`config.mk`:
```
export PLATFORM = asap7
export DESIGN_NAME = execute_flag_register_ckpt
export DESIGN_NICKNAME = d
export VERILOG_FILES = /design/src/rtl/execute_flag_register_ckpt.sv
export SDC_FILE = /design/constraint.sdc
export NUM_CORES = 1
export LEC_CHECK = 0
export BUFFER_PORTS_ARGS = -buffer_cell BUFx4_ASAP7_75t_R
export CORE_ASPECT_RATIO = 0.8
export CORE_UTILIZATION = 48
export CORNER = BC
export CTS_CLUSTER_DIAMETER = 8
export DETAILED_ROUTE_END_ITERATION = 10
export PLACE_DENSITY_LB_ADDON = 0.25
export SLEW_MARGIN = 20
export SYNTH_ARGS = -nofsm -noshare
export SYNTH_HDL_FRONTEND = slang
export SYNTH_SLANG_ARGS = --single-unit
```
`constraint.sdc`:
```
# times in ps, capacitances in fF
create_clock -name iCLOCK -period 220 [get_ports iCLOCK]
set_input_delay 33 -clock iCLOCK [delete_from_list [all_inputs] [get_ports iCLOCK]]
set_output_delay 33 -clock iCLOCK [all_outputs]
set_load 2 [all_outputs]
```
`src/rtl/execute_flag_register_ckpt.sv`:
```
// Execute-stage condition flag register with fixed-priority source select and a
// LIFO checkpoint stack for single-cycle flag recovery on branch or exception flush.
module execute_flag_register_ckpt #(
    parameter int FLAG_W     = 5,
    parameter int NUM_SRC    = 4,
    parameter int CKPT_DEPTH = 4,
    localparam int CNT_W     = $clog2(CKPT_DEPTH + 1)
) (
    input  logic                      iCLOCK,
    input  logic                      inRESET,
    input  logic                      iRESET_SYNC,
    input  logic                      iCTRL_HOLD,
    input  logic                      iPFLAGR_VALID,
    input  logic [FLAG_W-1:0]         iPFLAGR,
    input  logic                      iPREV_INST_VALID,
    input  logic                      iPREV_BUSY,
    input  logic                      iPREV_FLAG_WRITE,
    input  logic [NUM_SRC-1:0]        iSRC_VALID,
    input  logic [NUM_SRC*FLAG_W-1:0] iSRC_FLAG,
    input  logic                      iCKPT_PUSH,
    input  logic                      iCKPT_POP,
    input  logic                      iCKPT_RESTORE,
    input  logic                      iERR_CLEAR,
    output logic [FLAG_W-1:0]         oFLAG,
    output logic                      oFLAG_CHANGED,
    output logic [CNT_W-1:0]          oCKPT_COUNT,
    output logic                      oCKPT_FULL,
    output logic                      oCKPT_EMPTY,
    output logic                      oCKPT_ERR
);

    localparam int IDX_W = (CKPT_DEPTH > 1) ? $clog2(CKPT_DEPTH) : 1;

    logic [FLAG_W-1:0] r_flag;
    logic              r_changed;
    logic [CNT_W-1:0]  r_count;
    logic              r_err;
    logic [FLAG_W-1:0] r_stack [CKPT_DEPTH];

    logic              w_empty;
    logic              w_full;
    logic              w_restore;
    logic              w_push;
    logic              w_pop;
    logic              w_update;
    logic              w_src_hit;
    logic [FLAG_W-1:0] w_src_flag;
    logic [IDX_W-1:0]  w_top_idx;
    logic [IDX_W-1:0]  w_push_idx;
    logic [FLAG_W-1:0] w_flag_nxt;
    logic [CNT_W-1:0]  w_count_nxt;
    logic              w_wr_en;
    logic [IDX_W-1:0]  w_wr_idx;
    logic              w_new_err;

    assign w_empty    = (r_count == '0);
    assign w_full     = (r_count == CNT_W'(CKPT_DEPTH));
    assign w_restore  = iCKPT_RESTORE & ~w_empty;
    assign w_push     = iCKPT_PUSH & ~iCTRL_HOLD;
    assign w_pop      = iCKPT_POP & ~iCTRL_HOLD;
    assign w_update   = ~iPREV_BUSY & iPREV_INST_VALID & iPREV_FLAG_WRITE;
    assign w_top_idx  = IDX_W'(r_count - CNT_W'(1));
    assign w_push_idx = IDX_W'(r_count);

    // Descending scan so the lowest valid index is the last to assign and wins.
    always_comb begin
        w_src_hit  = 1'b0;
        w_src_flag = '0;
        for (int k = NUM_SRC - 1; k >= 0; k--) begin
            if (iSRC_VALID[k]) begin
                w_src_hit  = 1'b1;
                w_src_flag = iSRC_FLAG[k*FLAG_W +: FLAG_W];
            end
        end
    end

    always_comb begin
        w_flag_nxt = r_flag;
        if (w_restore) begin
            w_flag_nxt = r_stack[w_top_idx];
        end else if (iPFLAGR_VALID) begin
            w_flag_nxt = iPFLAGR;
        end else if (iCTRL_HOLD) begin
            w_flag_nxt = r_flag;
        end else if (w_update && w_src_hit) begin
            w_flag_nxt = w_src_flag;
        end
    end

    always_comb begin
        w_count_nxt = r_count;
        w_wr_en     = 1'b0;
        w_wr_idx    = w_push_idx;
        w_new_err   = 1'b0;
        if (w_restore) begin
            w_count_nxt = r_count - CNT_W'(1);
            w_new_err   = w_push | w_pop;
        end else begin
            w_new_err = iCKPT_RESTORE;
            if (w_push && w_pop) begin
                // Combined push+pop replaces the top in place; on an empty stack it is a push.
                w_wr_en = 1'b1;
                if (w_empty) begin
                    w_count_nxt = r_count + CNT_W'(1);
                end else begin
                    w_wr_idx = w_top_idx;
                end
            end else if (w_push) begin
                if (w_full) begin
                    w_new_err = 1'b1;
                end else begin
                    w_wr_en     = 1'b1;
                    w_count_nxt = r_count + CNT_W'(1);
                end
            end else if (w_pop) begin
                if (w_empty) begin
                    w_new_err = 1'b1;
                end else begin
                    w_count_nxt = r_count - CNT_W'(1);
                end
            end
        end
    end

    always_ff @(posedge iCLOCK or negedge inRESET) begin
        if (!inRESET) begin
            r_flag    <= '0;
            r_changed <= 1'b0;
            r_count   <= '0;
            r_err     <= 1'b0;
        end else if (iRESET_SYNC) begin
            r_flag    <= '0;
            r_changed <= 1'b0;
            r_count   <= '0;
            r_err     <= 1'b0;
        end else begin
            r_flag    <= w_flag_nxt;
            r_changed <= (w_flag_nxt != r_flag);
            r_count   <= w_count_nxt;
            if (w_new_err) begin
                r_err <= 1'b1;
            end else if (iERR_CLEAR) begin
                r_err <= 1'b0;
            end
        end
    end

    // Stack storage carries no reset; entries above the count are never read.
    always_ff @(posedge iCLOCK) begin
        if (inRESET && !iRESET_SYNC && w_wr_en) begin
            r_stack[w_wr_idx] <= r_flag;
        end
    end

    assign oFLAG         = r_flag;
    assign oFLAG_CHANGED = r_changed;
    assign oCKPT_COUNT   = r_count;
    assign oCKPT_FULL    = w_full;
    assign oCKPT_EMPTY   = w_empty;
    assign oCKPT_ERR     = r_err;

endmodule

```
After elaboration in Yosys (flattened, before gate mapping)
Memories as Yosys holds them, arrays and structs flattened.
Index checks and enable logic that the tools add are counted.
{"block": "totals", "output_inout_bits": 12, "regBits": 10, "memories": 1, "input_bits": 41, "wordCells": 70, "mem_bits_rw": 20}
{"block": "classes", "n_reduce_logical": 9, "mux": 40, "n_bitwise": 9, "n_eq_ne": 5, "addsub": 2}
{"name": "r_stack", "words": 4, "word_bits": 5, "rd": 1, "rd_clocked_by_memory_dff": 0, "write_ports": 1, "line_no": "38", "source": "logic [FLAG_W-1:0] r_stack [CKPT_DEPTH];"}
{"op": "$mux 5", "n": 9}
{"op": "$mux 3", "n": 8}
{"op": "$mux 1", "n": 20}
{"op": "$mux 2", "n": 3}
{"op": "$and 1x1->1", "n": 5}
{"op": "$ne 5x2->1 const B", "n": 1}
{"op": "$ne 5x4->1 const B", "n": 1}
{"op": "$ne 5x5->1", "n": 1}
{"op": "$reduce_bool 5->1", "n": 1}
{"op": "$logic_and 1x1->1", "n": 4}
{"op": "$ne 4x4->1 const B", "n": 1}
{"op": "$reduce_and 4->1", "n": 1}
{"op": "$add 3x1->3 const B", "n": 1}
{"op": "$eq 3x3->1 const B", "n": 1}
{"op": "$logic_not 3->1", "n": 1}
{"op": "$not 1->1", "n": 3}
{"op": "$reduce_bool 3->1", "n": 1}
{"op": "$sub 3x1->3 const B", "n": 1}
{"op": "$logic_not 1->1", "n": 1}
{"op": "$or 1x1->1", "n": 1}

Depth between registers and ports, before layout
Gate-level depths: netlist (run 1).
{"block": "depth", "depth_word": 11, "ltp_mapped": 10, "mapped_depth_nobuf": 8}

Worst setup path after synthesis (run 1)
OpenSTA, ideal clock, no wires.
{"block": "synth_timing", "kind": "reg-to-reg", "start": "register r_count[2] (netlist: oCKPT_COUNT[2])", "end": "memory r_stack[0][1]", "n_path_buf": 4, "t_required_ps": 204.9, "arrival_time_ps": 215.2, "stages_incl_launch_ff": 11, "period_less_slack_ps": 230.3, "slack_ps": -10.3, "setup_time_ps": 15.1, "cell_sequence": "DFFASRHQNx1 -> BUFx4f -> NAND3x2 -> AND2x4 -> BUFx6f -> OR4x1 -> BUFx2 -> OR3x1 -> BUFx3 -> NAND2x1 -> OA21x2"}
{"block": "synth_between", "elab_chain_len": 8, "elab_cells_between_ends": 14, "classes_between": "eq/ne (1); mux (9); bitwise (2); reduce/logical (2)"}
{"element": "start: declaration", "line_no": "36", "source": "logic [CNT_W-1:0] r_count;"}
{"element": "start signal: assignment", "line_no": "139", "source": "r_count <= w_count_nxt;"}
{"element": "$eq 3x3->1", "line_no": "57", "source": "assign w_full = (r_count == CNT_W'(CKPT_DEPTH));"}
{"element": "$mux 1", "line_no": "109", "source": "if (w_full) begin"}
{"element": "$mux 1", "line_no": "108", "source": "end else if (w_push) begin"}
{"element": "$mux 1", "line_no": "100", "source": "if (w_push && w_pop) begin"}
{"element": "$mux 1", "line_no": "95", "source": "if (w_restore) begin"}
{"element": "$logic_and 1x1->1", "line_no": "150", "source": "if (inRESET && !iRESET_SYNC && w_wr_en) begin"}
{"element": "$mux 1", "line_no": "150"}
{"element": "$mux 1 (not written as such)", "line_no": "151", "source": "r_stack[w_wr_idx] <= r_flag;"}
{"element": "end: declaration", "line_no": "38"}
Several ways; a longest one is shown, not always the timed one.

Worst setup path in the final report (run 1)
{"block": "layout_timing", "start": "register r_count[0] (netlist: oCKPT_COUNT[0])", "end": "register r_changed (netlist: oFLAG_CHANGED)"}
{"block": "layout_between", "elab_chain_len": 6, "elab_cells_between_ends": 8, "classes_between": "add/sub (1); eq/ne (1); mux (2); bitwise (2); reduce/logical (1); memory (1)"}
{"element": "branches (longest 3 deep; another with $mem_v2 4x5)"}
{"element": "$mux 5 *", "line_no": "79", "source": "if (w_restore) begin"}
{"element": "$ne 5x5->1 *", "line_no": "138", "source": "r_changed <= (w_flag_nxt != r_flag);"}
{"element": "$mux 1 *", "line_no": "131", "source": "end else if (iRESET_SYNC) begin"}
{"element": "end signal: assignment", "line_no": "138"}
{"element": "end: declaration", "line_no": "35", "source": "logic r_changed;"}
Every way passes the cells marked *.
A chain may end at the register's enable or synchronous reset.

==> impl_metrics.env, run 1 <==
export IMPL_period_share=0.9926
export IMPL_rows=26
export IMPL_worstHoldPathType="in -> async"
export IMPL_start_util=0.4921
export IMPL_required_ps=246
export IMPL_sw_frac_of_total=0.3626
export IMPL_dp_slack_ps=-8.371
export IMPL_clockRootBuffer="BUFx2"
export IMPL_final_util=0.6597
export IMPL_yosysTopAreaCellShare=0.1895
export IMPL_critical_path_class="reg -> reg"
export IMPL_fin_crit_ps=218.4
export IMPL_synth_compound_area_frac=0.3193
export IMPL_dp_cells=379
export IMPL_io_pin_count=53
export IMPL_finalSetupViolations=0
export IMPL_port_buffer_count=52
export IMPL_critPathMaxStageDelay_ps=48
export IMPL_arrival_ps=244
export IMPL_netSwitchingPower_w=0.0005489
export IMPL_cp_buffers_inverters=1
export IMPL_vias_per_cell=6.263
export IMPL_synth_comb_area_leader="compound AO/OA/AOI/OAI gates"
export IMPL_n_fill_cell=364
export IMPL_finalMaxSlewViolations=0
export IMPL_status="completed"
export IMPL_clk_pin_slew_ps=22
export IMPL_ant_nets=0
export IMPL_maxCapViolations=0
export IMPL_clockBufferDepth=2
export IMPL_synth_xor_area_frac=0.03695
export IMPL_diodes=0
export IMPL_grt_max_degree=13
export IMPL_netlist_instances=254
export IMPL_layout_common_cells="BUFx4 (52), NAND2x1 (36), OA21x2 (33)"
export IMPL_ys_seq_area_frac=0.3126
export IMPL_crit_slowest_cell="DFFASRHQNx1"
export IMPL_ys_ff_latch=30
export IMPL_synthAdderAreaFrac=0
export IMPL_firstDrtPassIters=3
export IMPL_place_hpwl_um=521.8
export IMPL_maxSlewHeadroom=0.8610
export IMPL_syn_to_final_growth_pct=34.06
export IMPL_ir_drop_mv=8.396
export IMPL_layout_nets=387
export IMPL_numCtsBuffers=5
export IMPL_cts_sinks=30
export IMPL_max_freq_ghz=4.579
export IMPL_synthDistinctLibCells=29
export IMPL_multi_input_area_um2=18.18
export IMPL_synth_cell_area_um2=30.78
export IMPL_p_int_w=0.0009647
export IMPL_crit_family="compound AO/OA/AOI/OAI gates"
export IMPL_whs_ps=4.092
export IMPL_layout_commonest_cell="BUFx4"
export IMPL_synth_warnings=1
export IMPL_tightest_slew_ps=44.47
export IMPL_route_detailed_drc=0
export IMPL_seqPwrFrac=0.272
export IMPL_hold_viol_final=0
export IMPL_die_w_um=10.95
export IMPL_finalNonFillerCells=399
export IMPL_fin_ws_ps=1.619
export IMPL_cp_cell_sequence="BUFx3 > NAND3x2 > AND2x4 > OR3x4 > OA211x2 > XNOR2x1 > AO211x2 > OA31x2"
export IMPL_p_leak_nw=26.61
export IMPL_synth_area_leaders="DFFHQNx1 (19%), DFFASRHQNx1 (12%), OA21x2 (11%), NAND2x1 (11%), OA211x2 (6.1%)"
export IMPL_grt_util_all_layers=0.08217
export IMPL_die_area_um2=100.3
export IMPL_fin_worst_skew_ps=3.254
export IMPL_cts_tree="done"
export IMPL_drive_gt1_frac=0.4928
export IMPL_post_drt_wl_per_cell_um=1.647
export IMPL_grt_first_pass_wirelength_mm=1.094
export IMPL_place_congestion=0.5384
export IMPL_synth_area_per_cell_um2=0.1212
export IMPL_htree_levels=2
export IMPL_clk_latency_ps=37
export IMPL_rsz0062_at_grt="true"
export IMPL_clock_power_share=0.100
export IMPL_setup_tns_ps=0
export IMPL_register_area_um2=9.623
export IMPL_via_count=2499
export IMPL_coreArea_um2=62.55
export IMPL_overflow=0
export IMPL_synth_simple_area_share=0.2321
export IMPL_die_h_um=9.162
export IMPL_drt_iter0_markers=70
export IMPL_crit_path_max_fanout=7
export IMPL_end_kind="flop"
export IMPL_combinationalPowerShare=0.628
export IMPL_crit_path_start_kind="flop"
export IMPL_wirelength_um=657
export IMPL_first_global_vias=2418
export IMPL_yosys_area_top_type="DFFHQNx1"
export IMPL_powerDensity_nw_per_um2=36680
## kinds of logic after synthesis
family | count (synthesis)
AOI/OAI and AO/OA | 89
and+or+nand+nor | 77
buffers and inverters | 50
DFF | 30
xor gates and xnor gates | 7
other | 1
## worst reg2reg max path, stage by stage, from the launching register on
cell,delay [ps]
DFFASRHQNx1,48
BUFx3,18
NAND3x2,10
AND2x4,21
OR3x4,34
OA211x2,30
XNOR2x1,11
AO211x2,19
OA31x2,18
## per-layer routing
layer / vias to the layer above / global-route usage / routed length, µm
M1: 1021 / - / -
M2: 1308 / 0.1937 / 264
M3: 136 / 0.1491 / 298
M4: 34 / 0.02864 / 60
M5: 0 / 0.03019 / 34
M6: 0 / 0 / 0
M7: - / 0 / 0
## Yosys cell counts, drive strengths merged
| cell type | count |
|---|---|
| NOR2 | 6 |
| DFFASRHQN | 10 |
| AO21 | 10 |
| AOI21 | 14 |
| OR3 | 14 |
| XNOR2 | 7 |
| OR4 | 5 |
| NAND3 | 1 |
| OAI21 | 14 |
| INV | 34 |
| OA21 | 33 |
| OA211 | 16 |
| OA31 | 1 |
| AND5 | 1 |
| AND2 | 7 |
| DFFHQN | 20 |
| TIEHI | 1 |
| AO211 | 1 |
| BUF | 16 |
| AND3 | 5 |
| NAND2 | 37 |
| OR2 | 1 |
## final timing paths
kind	start	to	slack, ps	depth (start not counted)
max in group asynchronous	inRESET	oFLAG[3]	201	2
setup / recovery	oCKPT_COUNT[0]	oFLAG_CHANGED	2	8
hold reg to reg	oFLAG[4]	r_stack[1][4]	40	1
min in group iCLOCK	iRESET_SYNC	oFLAG[1]	9	2
hold / removal	inRESET	oCKPT_ERR	4	2
setup reg to reg	oCKPT_COUNT[0]	oFLAG_CHANGED	2	8
## power groups by stage
| stage | registers, W | clock network [W] | logic, W |
|---|---|---|---|
| after CTS | 0.000412 | 0.000151 | 0.000921 |
| final | 0.000412 | 0.000152 | 0.000950 |
| after detailed placement | 0.000422 | 0 | 0.000879 |
| after global routing | 0.000417 | 0.000157 | 0.000985 |
| after floorplan | 0.000408 | 0 | 0.000670 |
| after global placement | 0.000422 | 0 | 0.000875 |
## repair_timing
item / 4_1_cts / 5_1_grt
hold endpoints to repair: 10 / 0
pin swaps: 0 / 1
setup buffers: 6 / 5
setup endpoints to repair: 2 / 4
gates resized for setup: 2 / 1
hold buffers: 1 / 0
## final cells by class
class                           instances  area share
Multi-Input combinational cell        173      0.4406
Tie cell                               10     0.01060
Tap cell                               52     0.03675
Inverter                               34     0.03675
Timing Repair Buffer                   92      0.2230
Sequential cell                        30      0.2332
Clock buffer                            8     0.01908
## stage by stage
| stage | total power, W | area, µm² |
|---|---|---|
| finish | 0.001514 | 41.26 |
| global route | 0.001559 | 41.26 |
| CTS | 0.001484 | 40.75 |
| detailed placement | 0.001301 | 39.29 |
| global placement | 0.001297 | 39.29 |
| floorplan | 0.001077 | 31.43 |
## flip-flops by register name, indices dropped and copies added (netlist names)
name / count
oCKPT_COUNT: 3
oCKPT_ERR: 1
oFLAG: 5
oFLAG_CHANGED: 1
r_stack: 20
Note: power is estimated with default switching activity, not from simulation.
==> run 2, diff against run 1 <==
--- a/config.mk
+++ b/config.mk
@@ -9,6 +9,7 @@
 export CORE_ASPECT_RATIO = 0.8
 export CORE_UTILIZATION = 48
 export CORNER = BC
+export CTS_BUF_LIST = BUFx4_ASAP7_75t_R
 export CTS_CLUSTER_DIAMETER = 8
 export DETAILED_ROUTE_END_ITERATION = 10
 export PLACE_DENSITY_LB_ADDON = 0.25
==> run 2 against run 1 <==
  * Clock power fell by 7%
  * Fmax is 0.15% lower
  * Design area down 0.14%
  * Sequential power is essentially flat
  * Global-route usage did not move
  * Combinational power is essentially flat
  * Critical path type unchanged
  * Largest power group unchanged
==> impl_metrics.env, run 2 (synthesis results as in run 1) <==
export IMPL_htree_levels=2
export IMPL_status="completed"
export IMPL_rrSetupSlack_ps=1
export IMPL_post_drt_wl_per_cell_um=1.645
export IMPL_drt_iter0_markers=74
export IMPL_worstHoldPathType="in -> async"
export IMPL_grt_util_all_layers=0.08217
export IMPL_wl_m4_um=57
export IMPL_layout_nets=385
export IMPL_powerDensity_nw_per_um2=36570
export IMPL_wirelength_um=653
export IMPL_hold_viol_final=0
export IMPL_route_detailed_drc=0
export IMPL_cp_buffers_inverters=2
export IMPL_die_w_um=10.95
export IMPL_via_count=2514
export IMPL_die_area_um2=100.3
export IMPL_maxSlewHeadroom=0.8607
export IMPL_crit_slowest_cell="DFFASRHQNx1"
export IMPL_n_fill_cell=360
export IMPL_wl_m2_um=267
export IMPL_worst_path_stages=9
export IMPL_cts_tree="done"
export IMPL_clk_latency_ps=41
export IMPL_worstRegToRegCells=9
export IMPL_place_hpwl_um=521.8
export IMPL_start_util=0.4921
export IMPL_register_area_um2=9.623
export IMPL_largest_reg_flops=20
export IMPL_clockRootBuffer="BUFx4"
export IMPL_fin_worst_skew_ps=2.345
export IMPL_critPathMaxStageDelay_ps=46
export IMPL_numCtsBuffers=5
export IMPL_port_buffer_count=52
export IMPL_fin_crit_ps=218.7
export IMPL_finalSetupViolations=0
export IMPL_grt_first_pass_wirelength_mm=1.091
export IMPL_rows=26
export IMPL_fin_ws_ps=1.298
export IMPL_io_pin_count=53
export IMPL_largest_register="r_stack"
export IMPL_worst_path_most_repeated_cell="OA211x2"
export IMPL_finalMaxSlewViolations=0
export IMPL_tightest_slew_ps=44.57
export IMPL_clockBufferDepth=2
export IMPL_r2r_end="oFLAG_CHANGED"
export IMPL_ant_nets=0
export IMPL_dp_slack_ps=-8.371
export IMPL_max_freq_ghz=4.572
export IMPL_cp_cell_sequence="BUFx6f > BUFx12f > NAND2x2 > OA211x2 > OAI21x1 > OA211x2 > XNOR2x2 > AO211x2 > OA31x2"
export IMPL_dr_wl_m3_um=293
export IMPL_arrival_ps=247
export IMPL_setup_tns_ps=0
export IMPL_maxCapViolations=0
export IMPL_rsz0062_at_grt="true"
export IMPL_cts_sinks=30
export IMPL_layout_common_cells="BUFx4 (58), NAND2x1 (35), OA21x2 (33)"
export IMPL_required_ps=249
export IMPL_crit_path_start_kind="flop"
export IMPL_period_share=0.9941
export IMPL_crit_family="compound AO/OA/AOI/OAI gates"
export IMPL_p_leak_nw=26.63
export IMPL_layout_commonest_cell="BUFx4"
export IMPL_grt_max_degree=13
export IMPL_clk_pin_slew_ps=15
export IMPL_place_congestion=0.5384
export IMPL_diodes=0
export IMPL_die_h_um=9.162
export IMPL_critPathLaunch="oCKPT_COUNT[0]"
export IMPL_reg2reg_from="oCKPT_COUNT[0]"
export IMPL_crit_end="oFLAG_CHANGED"
export IMPL_critical_path_class="reg -> reg"
export IMPL_syn_to_final_growth_pct=33.87
export IMPL_firstDrtPassIters=2
export IMPL_first_global_vias=2435
export IMPL_ir_drop_mv=8.506
export IMPL_end_kind="flop"
export IMPL_overflow=0
export IMPL_vias_per_cell=6.332
export IMPL_crit_path_max_fanout=7
export IMPL_coreArea_um2=62.55
export IMPL_multi_input_area_um2=18.24
export IMPL_drive_gt1_frac=0.4928
export IMPL_total_power_w=0.001507
-- run 2: cell count changes in the layout (fill, tap and decap cells not counted), sizes merged --
cell / before / now
BUF: 100 / 96
INV: 34 / 36
-- run 2: per-layer routing --
metal,global-route usage,vias up,part of all wire
M7,0,-,0
M6,0,0,0
M5,0.03391,0,0.054
M4,0.02864,35,0.087
M3,0.1467,125,0.45
M2,0.1934,1336,0.41
M1,-,1018,-
-- run 2: how the worst min path moves through the flow --
stage | from | endpoint | slack [ps] | cells after the start
final | inRESET | oCKPT_ERR | 2 | 2
after CTS | inRESET | oCKPT_ERR | 2 | 2
after floorplan | inRESET | oCKPT_COUNT[0] | 16 | 0
after global routing | inRESET | oCKPT_ERR | 2 | 2
after global placement | oFLAG[1] | r_stack[1][1] | 41 | 1
after detailed placement | oFLAG[1] | r_stack[1][1] | 41 | 1
-- run 2: metrics by stage --
stage          instance area, µm²  utilization  hold WS, ps  cells
3_3_place_gp                39.29       0.6282        40.81    379
3_5_place_dp                39.29       0.6282        41.24    379
5_1_grt                     41.20       0.6587        2.064    397
4_1_cts                     40.65       0.6499        2.379    393
2_1_floorplan               31.43            -        16.10    263
6_report                    41.20       0.6587        1.755    397
-- run 2: timing repair --
item / CTS / global route
setup endpoints to repair: 2 / 4
pin swaps: 0 / 5
hold endpoints to repair: 10 / 0
hold buffers: 1 / 0
gates resized for setup: 1 / 4
setup buffers: 5 / 4
-- run 2: report_power, final --
| group | total [W] | internal [W] | switching [W] |
|---|---|---|---|
| Sequential | 0.000414 | 0.000340 | 0.0000737 |
| Combinational | 0.000950 | 0.000549 | 0.000401 |
| Clock | 0.000142 | 0.0000679 | 0.0000746 |
| Total | 0.00151 | 0.000957 | 0.000550 |
-- run 2: cell type report --
cell class | count | area share
tie cells | 10 | 0.01062
repair buffers | 90 | 0.2219
flip-flops and latches | 30 | 0.2335
inverters | 34 | 0.03680
multi-input cells | 173 | 0.4427
clock inverters | 2 | 0.002831
clock buffers | 6 | 0.01486
well taps | 52 | 0.03680
